**src/rtl/uart_pkg.sv**
```systemverilog
// Shared UART definitions: default geometry, frame-sequencer state encoding
// and the command byte constants used by the framing protocol.
package uart_pkg;

  localparam int unsigned MAX_BITS_DEF   = 8;
  localparam int unsigned PARAMETERS_DEF = 6;
  localparam int unsigned FRAME_W_DEF    = MAX_BITS_DEF * PARAMETERS_DEF;

  typedef enum logic [2:0] {
    IDLE  = 3'd0,
    START = 3'd1,
    DATA  = 3'd2,
    STOP  = 3'd3,
    GAP   = 3'd4
  } uart_state_e;

  localparam logic [7:0] CMD_ENCODE = 8'h01;
  localparam logic [7:0] CMD_DECODE = 8'h02;
  localparam logic [7:0] FRAME_END  = 8'h0F;

endpackage

```
**src/rtl/uart_byte_tx.sv**
```systemverilog
// Single-character serializer: start bit, MAX_BITS data bits LSB first,
// STOP_BITS stop bits, one bit per clk_N cycle.
// Ports: clk_N/rst_i (async, active-high); start_i + data_i load a character
// when ready_o is high; tx_o is the registered line; ready_o rises on the
// edge that launches the final stop bit so a new character can follow
// without an idle cycle.
module uart_byte_tx
  import uart_pkg::*;
#(
  parameter int unsigned MAX_BITS  = MAX_BITS_DEF,
  parameter int unsigned STOP_BITS = 1
) (
  input  logic                clk_N,
  input  logic                rst_i,
  input  logic                start_i,
  input  logic [MAX_BITS-1:0] data_i,
  output logic                tx_o,
  output logic                ready_o
);

  localparam int unsigned CHAR_BITS = 1 + MAX_BITS + STOP_BITS;
  localparam int unsigned CW        = $clog2(CHAR_BITS);

  logic [CW-1:0]       cnt_q;
  logic [MAX_BITS-1:0] shreg_q;

  // cnt_q is the position of the bit launched on the next edge
  always_ff @(posedge clk_N or posedge rst_i) begin
    if (rst_i) begin
      tx_o    <= 1'b1;
      ready_o <= 1'b1;
      cnt_q   <= '0;
      shreg_q <= '0;
    end else if (ready_o) begin
      if (start_i) begin
        tx_o    <= 1'b0;
        shreg_q <= data_i;
        cnt_q   <= CW'(1);
        ready_o <= 1'b0;
      end
    end else begin
      if (cnt_q <= CW'(MAX_BITS)) begin
        tx_o    <= shreg_q[0];
        shreg_q <= shreg_q >> 1;
      end else begin
        tx_o <= 1'b1;
      end
      if (cnt_q == CW'(CHAR_BITS - 1)) begin
        ready_o <= 1'b1;
        cnt_q   <= '0;
      end else begin
        cnt_q <= cnt_q + CW'(1);
      end
    end
  end

endmodule

```
**src/rtl/uart_frame_tx.sv**
```systemverilog
// Multi-byte UART frame transmitter: sends len_i bytes of frame_i, most
// significant byte first, with optional idle gaps between bytes.
// Ports: clk_N bit clock; rst_i async active-high; frame_i/len_i captured on
// accept (tx_valid_i & tx_ready_o); UART_TX serial line (idle high);
// tx_ready_o idle; busy_o = !tx_ready_o; tx_done_o one-cycle completion pulse.
// The FSM re-enters IDLE on the edge that launches the final stop bit, so a
// request taken in the tx_done_o cycle starts right after that stop bit.
module uart_frame_tx
  import uart_pkg::*;
#(
  parameter int unsigned MAX_BITS   = MAX_BITS_DEF,
  parameter int unsigned PARAMETERS = PARAMETERS_DEF,
  parameter int unsigned STOP_BITS  = 1,
  parameter int unsigned GAP_BITS   = 0
) (
  input  logic                           clk_N,
  input  logic                           rst_i,
  input  logic [MAX_BITS*PARAMETERS-1:0] frame_i,
  input  logic [2:0]                     len_i,
  input  logic                           tx_valid_i,
  output logic                           tx_ready_o,
  output logic                           UART_TX,
  output logic                           busy_o,
  output logic                           tx_done_o
);

  localparam int unsigned FRAME_W  = MAX_BITS * PARAMETERS;
  localparam int unsigned MAX_SG   = (STOP_BITS > GAP_BITS) ? STOP_BITS : GAP_BITS;
  localparam int unsigned CNT_MAX  = (MAX_BITS > MAX_SG) ? MAX_BITS : MAX_SG;
  localparam int unsigned CNT_W    = $clog2(CNT_MAX + 1);
  localparam int unsigned IDX_W    = $clog2(PARAMETERS + 1);
  localparam int unsigned STOP_END = STOP_BITS - 1;
  // last byte leaves STOP one cycle early: IDLE covers its final stop bit
  localparam int unsigned STOP_END_LAST = (STOP_BITS > 1) ? STOP_BITS - 2 : 0;
  localparam int unsigned GAP_END  = (GAP_BITS > 0) ? GAP_BITS - 1 : 0;

  uart_state_e          state_q, state_d;
  logic [CNT_W-1:0]     cnt_q, cnt_d;
  logic [IDX_W-1:0]     idx_q, idx_d;
  logic [IDX_W-1:0]     len_q, len_eff_c;
  logic [FRAME_W-1:0]   frame_q, src_c, shifted_c;
  logic [MAX_BITS-1:0]  byte_c;
  logic                 accept_c, last_c, start_req_c, byte_start_c, byte_ready;

  assign accept_c  = tx_valid_i && tx_ready_o;
  assign last_c    = (idx_q == len_q - IDX_W'(1));
  assign len_eff_c = (len_i == '0 || 32'(len_i) > PARAMETERS) ? IDX_W'(PARAMETERS)
                                                               : IDX_W'(len_i);

  // Byte 0 comes straight from frame_i on the accept edge
  assign src_c     = (state_q == IDLE) ? frame_i : frame_q;
  assign shifted_c = src_c << (32'(idx_d) * MAX_BITS);
  assign byte_c    = shifted_c[FRAME_W-1 -: MAX_BITS];
  assign byte_start_c = start_req_c && byte_ready;

  // Next-state logic: state reflects the kind of bit launched on each edge
  always_comb begin
    state_d     = state_q;
    cnt_d       = cnt_q;
    idx_d       = idx_q;
    start_req_c = 1'b0;
    case (state_q)
      IDLE: begin
        if (accept_c) begin
          state_d     = START;
          cnt_d       = '0;
          idx_d       = '0;
          start_req_c = 1'b1;
        end
      end
      START: begin
        state_d = DATA;
        cnt_d   = '0;
      end
      DATA: begin
        if (cnt_q == CNT_W'(MAX_BITS - 1)) begin
          cnt_d = '0;
          if (last_c && STOP_BITS == 1) state_d = IDLE;
          else                          state_d = STOP;
        end else begin
          cnt_d = cnt_q + CNT_W'(1);
        end
      end
      STOP: begin
        if (cnt_q == (last_c ? CNT_W'(STOP_END_LAST) : CNT_W'(STOP_END))) begin
          cnt_d = '0;
          if (last_c) begin
            state_d = IDLE;
          end else if (GAP_BITS > 0) begin
            state_d = GAP;
          end else begin
            state_d     = START;
            idx_d       = idx_q + IDX_W'(1);
            start_req_c = 1'b1;
          end
        end else begin
          cnt_d = cnt_q + CNT_W'(1);
        end
      end
      GAP: begin
        if (cnt_q == CNT_W'(GAP_END)) begin
          state_d     = START;
          cnt_d       = '0;
          idx_d       = idx_q + IDX_W'(1);
          start_req_c = 1'b1;
        end else begin
          cnt_d = cnt_q + CNT_W'(1);
        end
      end
      default: state_d = IDLE;
    endcase
  end

  // State, counters, captured request and registered status outputs
  always_ff @(posedge clk_N or posedge rst_i) begin
    if (rst_i) begin
      state_q    <= IDLE;
      cnt_q      <= '0;
      idx_q      <= '0;
      len_q      <= '0;
      frame_q    <= '0;
      tx_ready_o <= 1'b1;
      busy_o     <= 1'b0;
      tx_done_o  <= 1'b0;
    end else begin
      state_q    <= state_d;
      cnt_q      <= cnt_d;
      idx_q      <= idx_d;
      if (accept_c) begin
        len_q   <= len_eff_c;
        frame_q <= frame_i;
      end
      tx_ready_o <= (state_d == IDLE);
      busy_o     <= (state_d != IDLE);
      tx_done_o  <= (state_d == IDLE) && (state_q != IDLE);
    end
  end

  uart_byte_tx #(
    .MAX_BITS  (MAX_BITS),
    .STOP_BITS (STOP_BITS)
  ) u_byte_tx (
    .clk_N   (clk_N),
    .rst_i   (rst_i),
    .start_i (byte_start_c),
    .data_i  (byte_c),
    .tx_o    (UART_TX),
    .ready_o (byte_ready)
  );

endmodule

```
**config.mk**
```make
export PLATFORM = asap7
export DESIGN_NAME = uart_frame_tx
export DESIGN_NICKNAME = d
export VERILOG_FILES = /design/src/rtl/uart_pkg.sv /design/src/rtl/uart_byte_tx.sv /design/src/rtl/uart_frame_tx.sv
export SDC_FILE = /design/constraint.sdc
export NUM_CORES = 1
export LEC_CHECK = 0
export BUFFER_PORTS_ARGS = -buffer_cell BUFx2_ASAP7_75t_R
export CAP_MARGIN = 40
export CORE_UTILIZATION = 40
export CORNER = TC
export DETAILED_ROUTE_END_ITERATION = 8
export PLACE_DENSITY = 0.71
export SYNTH_ARGS = -nofsm -noshare
export SYNTH_HDL_FRONTEND = slang
export SYNTH_SLANG_ARGS = --single-unit
```
**constraint.sdc**
```tcl
# times in ps, capacitances in fF
create_clock -name clk_N -period 661 [get_ports clk_N]
set_clock_uncertainty 20 [all_clocks]
set_input_delay 132.2 -clock clk_N [delete_from_list [all_inputs] [get_ports clk_N]]
set_output_delay 132.2 -clock clk_N [all_outputs]
set_load 2 [all_outputs]
```
[Word level (Yosys, flattened, before mapping)]
Index checks and enable logic that the tools add are counted.
Word-level totals
  output and inout port bits: 4
  register bits after elaboration: 78
Cells by class
  order comparisons: 2
  shift-type cells: 1
  equality and inequality tests: 9
  add/subtract/negate cells: 4
  reductions and logical operators: 15
  mux-type cells: 35
Operators by type and width (number)
  $mux W48: 1
  $shl A48 B6 Y48: 1
  $mux W3: 9
  $mux W4: 6
  $mux W8: 3
  $pmux W4 S4: 1
  $pmux W3 S5: 1
  $mux W1: 11
  $logic_not A3 Y1: 3
  $pmux W3 S3: 1
  $add A4 B1 Y4 const B: 2
  $eq A3 B2 Y1 const B: 2
  $reduce_bool A3 Y1: 2
  $eq A4 B3 Y1 const B: 1
  $eq A4 B4 Y1 const B: 1
  $le A4 B4 Y1 const B: 1
  $logic_not A4 Y1: 1
  $ne A2 B2 Y1 const B: 2
  $reduce_and A2 Y1: 2
  $reduce_bool A4 Y1: 1
  $add A3 B1 Y3 const B: 1
  $eq A3 B1 Y1 const B: 1
  $eq A3 B3 Y1: 1
  $eq A3 B3 Y1 const B: 1
  8 further kinds: 10

[Longest topological paths before layout]
Gate-level depths: netlist (run 1).
  depth after elaboration: 8
  depth in mapped cells: 12

[Cells and area by module]
A second synthesis (run 1) with hierarchy kept.
Unflattened totals
  cell total of the unflattened synthesis: 509
  area total of the unflattened synthesis: 71.763 um2
By module, submodules not included
  uart_frame_tx: times used 1, sequential area each 24.261 um2, cells each 427, area an instance 60.186 um2
  uart_byte_tx: times used 1, sequential area each 5.307 um2, cells each 82, area an instance 11.577 um2

[Least setup slack after synthesis (run 1)]
Ideal clock, no wire load.
  path kind: input port to flip-flop
  from: input port tx_valid_i
  to: register u_byte_tx.shreg_q[0]
  stages: 10
  slack: 219.3 ps
  arrival time: 401.7 ps
  data required time: 621.0 ps
  cell sequence: INVx1 OR3x1 AND4x1 AOI221x1 AND2x2 INVx2 BUFx3 AO21x1 AND4x1 OA31x2
Between the ends
  longest elaborated chain between the ends: 6
  elaborated cells on any way between the ends: 11
  classes of those cells: eq/ne: 1; shift: 1; mux: 6; reduce/logical: 3
RTL lines
  from (decl): RTL line uart_frame_tx.sv:20  | input logic tx_valid_i,
  $logic_and A1 B1 Y1: RTL line uart_frame_tx.sv:45  | assign accept_c = tx_valid_i && tx_ready_o;
  $mux W3: RTL line uart_frame_tx.sv:64  | if (accept_c) begin
  $pmux W3 S3: RTL line uart_frame_tx.sv:62  | case (state_q)
  net idx_d[0]: RTL line uart_frame_tx.sv:39  | logic [IDX_W-1:0] idx_q, idx_d;
  $shl A48 B6 Y48: RTL line uart_frame_tx.sv:52  | assign shifted_c = src_c << (32'(idx_d) * MAX_BITS);
  $mux W8: RTL line uart_byte_tx.sv:35  | if (start_i) begin
  $mux W8: RTL line uart_byte_tx.sv:34  | end else if (ready_o) begin
  to (signal assigned): RTL line uart_byte_tx.sv:37  | shreg_q <= data_i;
  to (signal assigned): RTL line uart_byte_tx.sv:44  | shreg_q <= shreg_q >> 1;
  to (decl): RTL line uart_byte_tx.sv:25  | logic [MAX_BITS-1:0] shreg_q;
The timed path passes the listed nets, and every way through them passes these cells. The select of a mux whose other input is x is not followed.
A chain may end at the register's enable or synchronous reset.

[Worst setup path after layout (run 1)]
  from: register idx_q[0]
  to: register u_byte_tx.shreg_q[7]
Between the ends
  longest elaborated chain between the ends: 7
  elaborated cells on any way between the ends: 16
  classes of those cells: add/sub: 1; eq/ne: 2; shift: 1; mux: 10; reduce/logical: 2
RTL lines
  from (decl): RTL line uart_frame_tx.sv:39
  from (signal assigned): RTL line uart_frame_tx.sv:128  | idx_q <= idx_d;
  $add A3 B1 Y3 or $eq A3 B3 Y1 (tied branches): RTL line uart_frame_tx.sv:93, uart_frame_tx.sv:104, uart_frame_tx.sv:46
  $mux W3 or $mux W1 (tied branches): RTL line uart_frame_tx.sv:87  | if (last_c) begin
  $mux W3 or $mux W1 (tied branches): RTL line uart_frame_tx.sv:85  | if (cnt_q == (last_c ? CNT_W'(STOP_END_LAST) : CNT_W'(STOP_END))) begin
  $pmux W3 S3 or $pmux W1 S3 (tied branches): RTL line uart_frame_tx.sv:62
  $shl A48 B6 Y48 or $logic_and A1 B1 Y1 (tied branches): RTL line uart_frame_tx.sv:52, uart_frame_tx.sv:54
  $mux W8 or $ne A2 B2 Y1 (tied branches)
  $mux W8 or $reduce_and A2 Y1 (tied branches)
Several ways; a longest one is shown, not always the timed one. The select of a mux whose other input is x is not followed.

==> impl_results.md, run 1 <==
- Outcome: finished clean
- Cell taking the most area after synthesis: DFFASRHQNx1
- Max H-tree Level: 3
- Vias: around 5,300
- Power Total: 0.906 mW
- Crit. End Element: flop
- GRT Total Usage: between 7 and 8%
- Die ar.: 248 um^2
- Worst Hold Class: flop to flop
- Setup tns final: 0 ps
- Crit Path Max Fanout: 17
- Die X-Extent: 15.8 um
- Slew @ Worst Pin: 251 ps
- Post-CTS sizing: 0
- Final Critical Period: 511 ps
- Vias in the first global route: between 4,000 and 5,000
- GR Overflow Total: 0
- Starting Density: 40.9%
- Slew Viols, Final: 0
- Yosys cell types: 45
- Critical path class: flop to flop
- Synthesis Warnings: 1
- Area of the multi-input gates: 40.7 um^2
- Top cell type's share of synthesized area: 39.1%
- Achievable Freq: 1.96 GHz
- Final Setup Violations: 0
- Vias per cell: between 7 and 8
- Initial DRC Count: 86
- Die Ht: 15.8 um
- Antenna Cells: 0
- Unrepaired setup endpoints after global routing: false
- First-pass GRT wire length: about 2500 um
- Leakage power: 56.8 nW
- Post-CTS Setup Inserts: 0
- Nets: 711
- Max-Cap Viols: 0
- Total CTS buffers: 9
- Syn Std Cell Area: 75.7 um^2
- Storage cell area: 29.6 um^2
- TritonCTS clock tree: built
- Most frequent cells in the layout: NAND2x1 (92), OA21x2 (86), DFFASRHQNx1 (78), TIEHIx1 (78), BUFx2 (61)
- Filler cells: approximately 900
- RD Place Congestion: 0.561
- WL/cell: just under 2 um
- Clock sinks: a little under 80
- Ports: 58
- Routed Wire Length: between 1500 and 2000 um
- Layout cell share with drive strength beyond 1: 35.4%
- Maximum number of pins on one net before global-route repair: 93
- VDD IR max: 4.19 mV
- Area Growth Syn to Fin: 11.9%
- Clk buf depth: 2
- Hold_buf cts: 0
- Most common cell after layout, fill and taps aside: NAND2x1
- Worst Path Required: 700 ps
- Synth Register Bits: 78
- Pwr dens: approximately 11,000 nW/um^2
- Top cells by area, synth: DFFASRHQNx1 (39%), OA21x2 (12%), NAND2x1 (11%)
- Prevailing post-synth register cell: DFFASRHQNx1
- Syn avg cell area: 0.138 um^2
- Core box area: between 150 and 200 um^2
- Clock root buffer: BUFx4
- Row cnt: 50
- Clock-pin slew on the worst setup and hold paths: 24 ps
- Remaining DRCs: 0
- DP HPWL: 1090 um
- Crit path DAT: 550 ps
- Async set-reset flop share out of synthesis: 100%
- Mapped Cells: 549
- Skew-Pair Late Insertion Delay: between 60 and 70 ps
- Slew Limit Headroom: a little over a fifth
- Antenna-violating nets left: 0
- Crit share post-route: 77.3%
- Pre-antenna DRT Iters: 4
- PortBufs: 57
- CP startpoint kind: flop
- Sequential share of the synthesized area: 39.1%
- Hold Vio Cnt, Final: 0
-- state kept, by name, summed over array words and instances (netlist names) --
| name | count |
|---|---|
| len_q | 3 |
| busy_o | 1 |
| idx_q | 3 |
| frame_q | 48 |
| u_byte_tx.ready_o | 1 |
| tx_done_o | 1 |
| tx_ready_o | 1 |
| u_byte_tx.cnt_q | 4 |
| u_byte_tx.shreg_q | 8 |
| state_q | 3 |
| cnt_q | 4 |
| u_byte_tx.tx_o | 1 |
-- report_power, final --
part | switching, mW | internal [mW]
sequential | 0.0691 | 0.234
clock | 0.0463 | 0.0430
combinational | 0.247 | 0.267
total | 0.362 | 0.544
-- cells by family (layout without fill, tap and decap cells) --
| kind of cell | Yosys count | in the layout | share of synthesized area (%) |
|---|---|---|---|
| AND/OR/NAND/NOR | 203 | 203 | 24.6 |
| AO/OA/AOI/OAI | 184 | 184 | 28.6 |
| buffers and inverters | 80 | 115 | 7.03 |
| flip-flops | 78 | 78 | 39.1 |
| XOR/XNOR | 3 | 3 | 0.636 |
| other | 1 | 78 | 0.0578 |
-- synth_stat cells, types with 2 or more instances --
library cell,n
BUFx4f,2
AND4x2,2
AOI21x1,10
AO21x1,37
NAND3x1,2
OAI21x1,9
OA31x2,10
OR4x1,2
NAND2x1,92
AND3x1,26
AND2x4,3
NOR2x1,14
INVx1,35
BUFx6f,5
AO22x1,3
OR2x2,14
INVx2,2
BUFx3,4
AND5x1,3
OR3x1,25
XOR2x2,2
OA21x2,86
BUFx2,30
AND4x1,10
AO31x2,2
OA211x2,13
AO211x2,8
AND2x2,4
DFFASRHQNx1,78
-- final timing paths --
path / startpoint / end / slack, ps / cells past startpoint
max: idx_q[0]$_DFF_PP0_ / u_byte_tx.shreg_q[7]$_DFFE_PP0P_ / 150 / 9
min in group asynchronous: rst_i / cnt_q[0]$_DFFE_PP0P_ / 76 / 2
min reg2reg: u_byte_tx.tx_o$_DFFE_PP1P_ / u_byte_tx.tx_o$_DFFE_PP1P_ / 50 / 2
max reg2reg: idx_q[0]$_DFF_PP0_ / u_byte_tx.shreg_q[7]$_DFFE_PP0P_ / 150 / 9
max in group asynchronous: rst_i / frame_q[42]$_DFFE_PP0P_ / 404 / 3
min: u_byte_tx.tx_o$_DFFE_PP1P_ / u_byte_tx.tx_o$_DFFE_PP1P_ / 50 / 2
-- layer usage --
layer	routed length (um)	vias to the layer above	global-route usage [%]	part of all wire (%)
M1	-	2035	-	-
M2	591	2997	17.8	39
M3	748	263	15.0	50
M4	115	46	1.85	7.6
M5	47	2	2.49	3.1
M6	1	0	0	0.066
M7	0	-	0	0
-- metrics by stage --
stage                     instance area, um^2  hold slack [ps]  cells  setup WS, ps  util (%)
after detailed placement                 83.1             51.1    746           131      44.9
after floorplan                          79.0             43.9    626           207         -
after CTS                                84.7             50.5    761           154      45.7
final                                    84.7             50.5    761           150      45.7
after global routing                     84.7             52.4    761           136      45.7
after global placement                   83.1             47.6    746           139      44.9
-- critical path, cell delays in order, from the launching register on --
cell and delay [ps]:
DFFASRHQNx1 100, INVx1 40, OR4x2 60, NAND3x1 19
OA31x2 53, AND2x2 51, INVx2 40, OA211x2 52
OA31x2 25, AO222x2 39
-- cell type report --
type / instances / share of cell area (%)
Tap cell: 100 / 3.44
Clock buffer: 15 / 1.91
Inverter: 39 / 2.17
Tie cell: 78 / 4.03
Sequential cell: 78 / 34.9
Timing Repair Buffer: 61 / 5.46
Multi-Input combinational cell: 390 / 48.1
Power figures use the tool's default switching activity.
==> run 2: changes to the inputs <==
==> constraint.sdc (replaced) <==
# times in ps, capacitances in fF
create_clock -name clk_N -period 490 [get_ports clk_N]
set_clock_uncertainty 20 [all_clocks]
set_input_delay 98 -clock clk_N [delete_from_list [all_inputs] [get_ports clk_N]]
set_output_delay 98 -clock clk_N [all_outputs]
set_load 2 [all_outputs]
==> run 2 against run 1 <==
  * First-iteration DRC count up 70%
  * Cell count is 0.92% higher
  * Critical path depth increased by 1
  * Utilization up 0.51 points
  * Worst hold slack got worse by 18 ps
  * Register-to-register slack got worse by 120 ps
  * Critical path type unchanged
  * Total power is 37% higher
  * Largest cell class unchanged
  * Sequential power rose by 32%
  * Clock-buffer cell count decreased by 2
  * Global-route usage shrank 0.11 points
  * Worst setup slack worse by 120 ps
  * Clock power up 56%
==> impl_results.md, run 2 (synthesis results as in run 1) <==
- Pre-antenna DRT Iters: 4
- Post-CTS sizing: 0
- DP HPWL: 1090 um
- Starting Density: 40.9%
- Die Ht: 15.8 um
- Most common cell after layout, fill and taps aside: NAND2x1
- Final WS setup: 34.4 ps
- Routed Wire Length: 1500 um
- Most used cell along the critical path: OA31x2
- Worst Path Required: around 530 ps
- Crit path DAT: 498 ps
- Die X-Extent: 15.8 um
- GRT Total Usage: 7.48%
- Ports: 58
- Slowest cell on the critical path: DFFASRHQNx1
- Skew-Pair Late Insertion Delay: 65 ps
- RD Place Congestion: about 0.56
- Clk buf depth: 2
- Clock root buffer: BUFx4
- Clock-pin slew on the worst setup and hold paths: ~27 ps
- Final Setup Violations: 0
- Maximum number of pins on one net before global-route repair: 93
- Worst path cell trace: BUFx3 > INVx1 > OR4x2 > NAND3x1 > OA31x2 > AND2x2 > INVx2 > OA211x2 > OA31x2 > AO222x2
- Achievable Freq: 2.20 GHz
- Remaining DRCs: 0
- Slew Viols, Final: 0
- PortBufs: 57
- Crit share post-route: between 90 and 100%
- Vias in the first global route: 4,940
- GR Overflow Total: 0
- VDD IR max: 4.49 mV
- Leakage power: 58.5 nW
- Crit Path Max Fanout: 17
- Largest regs: frame_q: 48 flops, u_byte_tx.shreg_q: 8 flops
- Placed inst area: roughly 84 um^2
- Total CTS buffers: 9
- Unrepaired setup endpoints after global routing: false
- Slew Limit Headroom: about a third
- Crit. End Element: flop
- Clock sinks: 78
- Max H-tree Level: 3
- Most frequent cells in the layout: NAND2x1 (92), OA21x2 (86), DFFASRHQNx1 (78), TIEHIx1 (78), BUFx2 (57)
- Setup tns final: 0 ps
- Pwr dens: 14,500 nW/um^2
- Worst Hold Class: input pin to flop
- Post-CTS Setup Inserts: 0
- Max incr delay on CP: 66 ps
- CP startpoint kind: flop
- Antenna-violating nets left: 0
- TritonCTS clock tree: built
- Hold_buf cts: 0
- Finished Core Util: 46.3%
- Vias: 5,374
- Max reg flops: 48
- Nets: ~720
- First-pass GRT wire length: 2400 um
- Pre-CTS WS: 40.3 ps
- Filler cells: 919
- Max-Cap Viols: 0
- Fin area: 85.7 um^2
- WL/cell: 1.96 um
- Layout cell share with drive strength beyond 1: 36.1%
- Row cnt: 50
- Area Growth Syn to Fin: 13.2%
- Die ar.: 248 um^2
- Critical path class: flop to flop
- Vias per cell: 7.00
- Largest Register: frame_q
- Outcome: finished clean
- Final Critical Period: 456 ps
- Antenna Cells: 0
- Hold Vio Cnt, Final: 0
- Core box area: 185 um^2
- Initial DRC Count: 146
- Slew @ Worst Pin: 212 ps
run 2: cell types whose count changed in the layout (fill, tap and decap cells not counted):
cell / delta
INVx4: +2
BUFx6f: +1
BUFx2: -4
BUFx10: +2
INVx3: +1
BUFx3: +5
run 2: worst max-delay path: cells and delay by family, from the launching register on:
family / cells / cell delay (ps)
simple gates: 3 / 115
flops: 1 / 66
compound gates: 4 / 148
buf+inv: 3 / 97
run 2: metal layers:
| metal | wire [um] | track usage, % | vias up |
|---|---|---|---|
| M7 | 0 | 0 | - |
| M6 | 0 | 0 | 0 |
| M5 | 47 | 2.39 | 0 |
| M4 | 142 | 2.16 | 44 |
| M3 | 742 | 14.7 | 316 |
| M2 | 570 | 17.3 | 2966 |
| M1 | - | - | 2048 |
run 2: stage by stage:
stage / instances / power [mW] / hold slack [ps]
finish: 768 / 1.25 / 33.0
global route: 768 / 1.29 / 28.3
CTS: 768 / 1.25 / 30.5
detailed placement: 752 / 1.11 / 49.1
global placement: 752 / 1.10 / 46.5
floorplan: 626 / 1.06 / 43.9
run 2: final timing paths:
kind,startpoint,endpoint,slack [ps],cells past startpoint
min reg2reg,len_q[2]$_DFFE_PP0P_,len_q[2]$_DFFE_PP0P_,48,1
min in group asynchronous,rst_i,state_q[1]$_DFF_PP0_,40,2
max in group asynchronous,rst_i,u_byte_tx.shreg_q[3]$_DFFE_PP0P_,297,3
max,idx_q[0]$_DFF_PP0_,u_byte_tx.shreg_q[7]$_DFFE_PP0P_,34,10
max reg2reg,idx_q[0]$_DFF_PP0_,u_byte_tx.shreg_q[7]$_DFFE_PP0P_,34,10
min,frame_i[25],frame_q[25]$_DFFE_PP0P_,33,2
run 2: cell type report:
cell class	instances	area (um^2)	area share [%]
clock inverter	3	0.248	0.289
inverter	39	1.84	2.14
tie	78	3.41	3.98
clock buffer	13	1.74	2.03
sequential	78	29.6	34.5
tap	100	2.92	3.40
multi-input combinational	390	40.7	47.6
timing repair buffer	67	5.21	6.08
run 2: power by group:
| part | internal (mW) | leakage (nW) | total, mW | switching (mW) |
|---|---|---|---|---|
| clock network | 0.0698 | 2.58 | 0.139 | 0.0692 |
| logic | 0.363 | 41.6 | 0.706 | 0.343 |
| registers | 0.316 | 14.3 | 0.400 | 0.0841 |
==> run 3: changes to the inputs <==
--- a/config.mk
+++ b/config.mk
@@ -5,12 +5,15 @@
 export SDC_FILE = /design/constraint.sdc
 export NUM_CORES = 1
 export LEC_CHECK = 0
+export ABC_AREA = 1
 export BUFFER_PORTS_ARGS = -buffer_cell BUFx2_ASAP7_75t_R
 export CAP_MARGIN = 40
+export CORE_MARGIN = 2
 export CORE_UTILIZATION = 40
 export CORNER = TC
 export DETAILED_ROUTE_END_ITERATION = 8
 export PLACE_DENSITY = 0.71
+export SKIP_CTS_REPAIR_TIMING = 1
 export SYNTH_ARGS = -nofsm -noshare
 export SYNTH_HDL_FRONTEND = slang
 export SYNTH_SLANG_ARGS = --single-unit
==> run 3 against run 2 <==
  * Non-clock buffer count increased by 2
  * Sequential share of layout area decreased by 0.67 points
  * Final area increased by 2.0%
  * Worst hold slack improved by 0.95 ps
  * Synthesized cell count increased by 5.1%
  * Total power decreased by 77%
  * Clock-buffer cell count increased by 3
  * First-iteration DRC count increased by 5.5%
  * Via count decreased by 1.1%
  * Utilization increased by 0.92 points
  * Register-to-register slack got worse by 15 ps
  * Die area increased by 28%
==> impl_results.md, run 3 <==
- Prevailing post-synth register cell: DFFASRHQNx1
- Die ar.: 317 um^2
- Crit path DAT: between 400 and 500 ps
- Ports: a little under 60
- Leakage power: 79.0 nW
- Clock-pin slew on the worst setup and hold paths: about 24 ps
- Top cell type's share of synthesized area: 38.8%
- Synth Register Bits: 78
- Remaining DRCs: 0
- Clk buf depth: 2
- R2R Path Start: state_q[2]$_DFF_PP0_
- Antenna-violating nets left: 0
- Total CTS buffers: 9
- Mapped Cells: 577
- Pwr dens: 3280 nW/um^2
- Worst Hold Launch: frame_i[17]
- Critical path class: flop to flop
- Routed Wire Length: between 1000 and 1500 um
- Slew @ Worst Pin: 207 ps
- Crit path max-delay family: buffers and inverters
- Hold Vio Cnt, Final: 0
- Maximum number of pins on one net before global-route repair: a little under 70
- Final Setup Violations: 0
- CP startpoint kind: flop
- Cell taking the most area after synthesis: DFFASRHQNx1
- Worst Hold Class: input pin to flop
- Die X-Extent: 17.8 um
- Skew-Pair Late Insertion Delay: approximately 64 ps
- Most frequent cells in the layout: NOR2x1 (111), AO21x1 (90), DFFASRHQNx1 (78), TIEHIx1 (78), BUFx2 (61)
- Hold Path Sink: frame_q[17]$_DFFE_PP0P_
- Antenna Cells: 0
- Crit Path Max Fanout: 68
- Starting Density: 41.2%
- # placed instances: 792
- Finished Core Util: between 40% and 50%
- Nets: 757
- R2R Path End: u_byte_tx.shreg_q[2]$_DFFE_PP0P_
- Pre-antenna DRT Iters: 4
- Layout cell share with drive strength beyond 1: 19.2%
- Power Total: 0.287 mW
- WHS: roughly 34 ps
- GR Overflow Total: 0
- Synthesis Warnings: 1
- Crit share post-route: 96.1%
- Slowest cell on the critical path: DFFASRHQNx1
- Initial DRC Count: 154
- Yosys cell types: 30
- Area of the multi-input gates: 41.8 um^2
- Core box area: 185 um^2
- Worst path cell trace: AND2x2 > NAND2x1 > BUFx6f > INVx1 > BUFx3 > OA21x2 > AOI211x1 > OAI21x1 > AOI21x1 > OAI21x1 > NAND2x1
- RD Place Congestion: 0.594
- WL/cell: roughly 1.9 um
- Slew Viols, Final: 0
- GRT Total Usage: 5.78%
- Vias in the first global route: 4,872
- DP HPWL: 1150 um
- Slew Limit Headroom: 35.4%
- VDD IR max: 1.16 mV
- Clock root buffer: BUFx4
- Vias: 5,315
- Flop-to-flop setup slack: between 15 and 20 ps
- Most frequent cells after synthesis: NOR2x1 (111), AO21x1 (90), DFFASRHQNx1 (78)
- Max-Cap Viols: 0
- Worst Path Required: slightly above 500 ps
- Final Non-Filler Cells: 808
- Sequential share of the synthesized area: 38.8%
- Syn Std Cell Area: roughly 76 um^2
- Crit. End Element: flop
- Outcome: finished clean
- Setup tns final: 0 ps
- Worst Path Buf+Inv: 3
- R2R depth: 11
- Largest Register: frame_q
- Hold depth: 2
- Clock sinks: 78
- Vias per cell: 6.58
- Final Critical Period: between 400 and 500 ps
- Unrepaired setup endpoints after global routing: false
- Max incr delay on CP: roughly 80 ps
- Storage cell area: 29.6 um^2
- Count leader, synth: NOR2x1
- Die Ht: 17.8 um
- Max H-tree Level: 3
- Syn avg cell area: 0.132 um^2
- Top cells by area, synth: DFFASRHQNx1 (39%), NOR2x1 (13%), AO21x1 (10%)
- PortBufs: 57
- First-pass GRT wire length: 2430 um
- Row cnt: 50
- Async set-reset flop share out of synthesis: 100%
- TritonCTS clock tree: built
- Largest regs: frame_q: 48 flops, u_byte_tx.shreg_q: 8 flops
- Area Growth Syn to Fin: 14.5%
- Most common cell after layout, fill and taps aside: NOR2x1
- Max reg flops: 48
- Filler cells: about 950
- Achievable Freq: around 2.1 GHz
## run 3: metal layers
layer / up-vias / share of wire [%] / routed length (um) / track usage, %
M1: 2084 / - / - / -
M6: 0 / 0 / 0 / 0
M7: - / 0 / 0 / 0
M3: 274 / 48 / 718 / 10.8
M4: 57 / 8.7 / 131 / 1.79
M2: 2900 / 38 / 576 / 13.2
M5: 0 / 4.7 / 71 / 2.48
## run 3: cell families (layout without fill, tap and decap cells)
group                  Yosys count  in the layout  synth area share, %
XOR/XNOR                         7              7                 1.49
other                            1             78               0.0573
buffers and inverters           85            139                 6.36
AND/OR/NAND/NOR                178            178                 21.1
flip-flops                      78             78                 38.8
AO/OA/AOI/OAI                  228            228                 32.3
## run 3: how the worst max path moves through the flow
stage	startpoint	to	slack, ps	cells after the start
finish	state_q[2]$_DFF_PP0_	u_byte_tx.shreg_q[2]$_DFFE_PP0P_	19	11
global route	state_q[2]$_DFF_PP0_	u_byte_tx.shreg_q[7]$_DFFE_PP0P_	19	11
CTS	len_q[1]$_DFFE_PP0P_	u_byte_tx.shreg_q[0]$_DFFE_PP0P_	60	12
detailed placement	cnt_q[0]$_DFFE_PP0P_	u_byte_tx.shreg_q[0]$_DFFE_PP0P_	60	12
global placement	idx_q[1]$_DFF_PP0_	u_byte_tx.shreg_q[7]$_DFFE_PP0P_	69	13
floorplan	rst_i	tx_ready_o$_DFF_PP1_	70	1
## run 3: area by class of cell
class | count | area share (%)
flip-flops and latches | 78 | 33.8
clock buffers | 16 | 1.99
well taps | 100 | 3.34
repair buffers | 69 | 6.16
multi-input cells | 413 | 47.9
tie cells | 78 | 3.91
inverters | 54 | 2.90
## run 3: power by group
part,leakage [nW],internal (mW),switching (mW)
sequential,14.8,0.144,0
clock,2.06,0.0613,0.0620
combinational,62.2,0.00614,0.0132
total,79.0,0.212,0.0753
## run 3: per-stage QoR
stage / cell area (um^2) / setup slack (ps)
2_1_floorplan: 79.7 / 70.4
5_1_grt: 87.4 / 19.4
4_1_cts: 87.4 / 59.6
6_report: 87.4 / 19.1
3_3_place_gp: 85.6 / 68.8
3_5_place_dp: 85.6 / 59.8
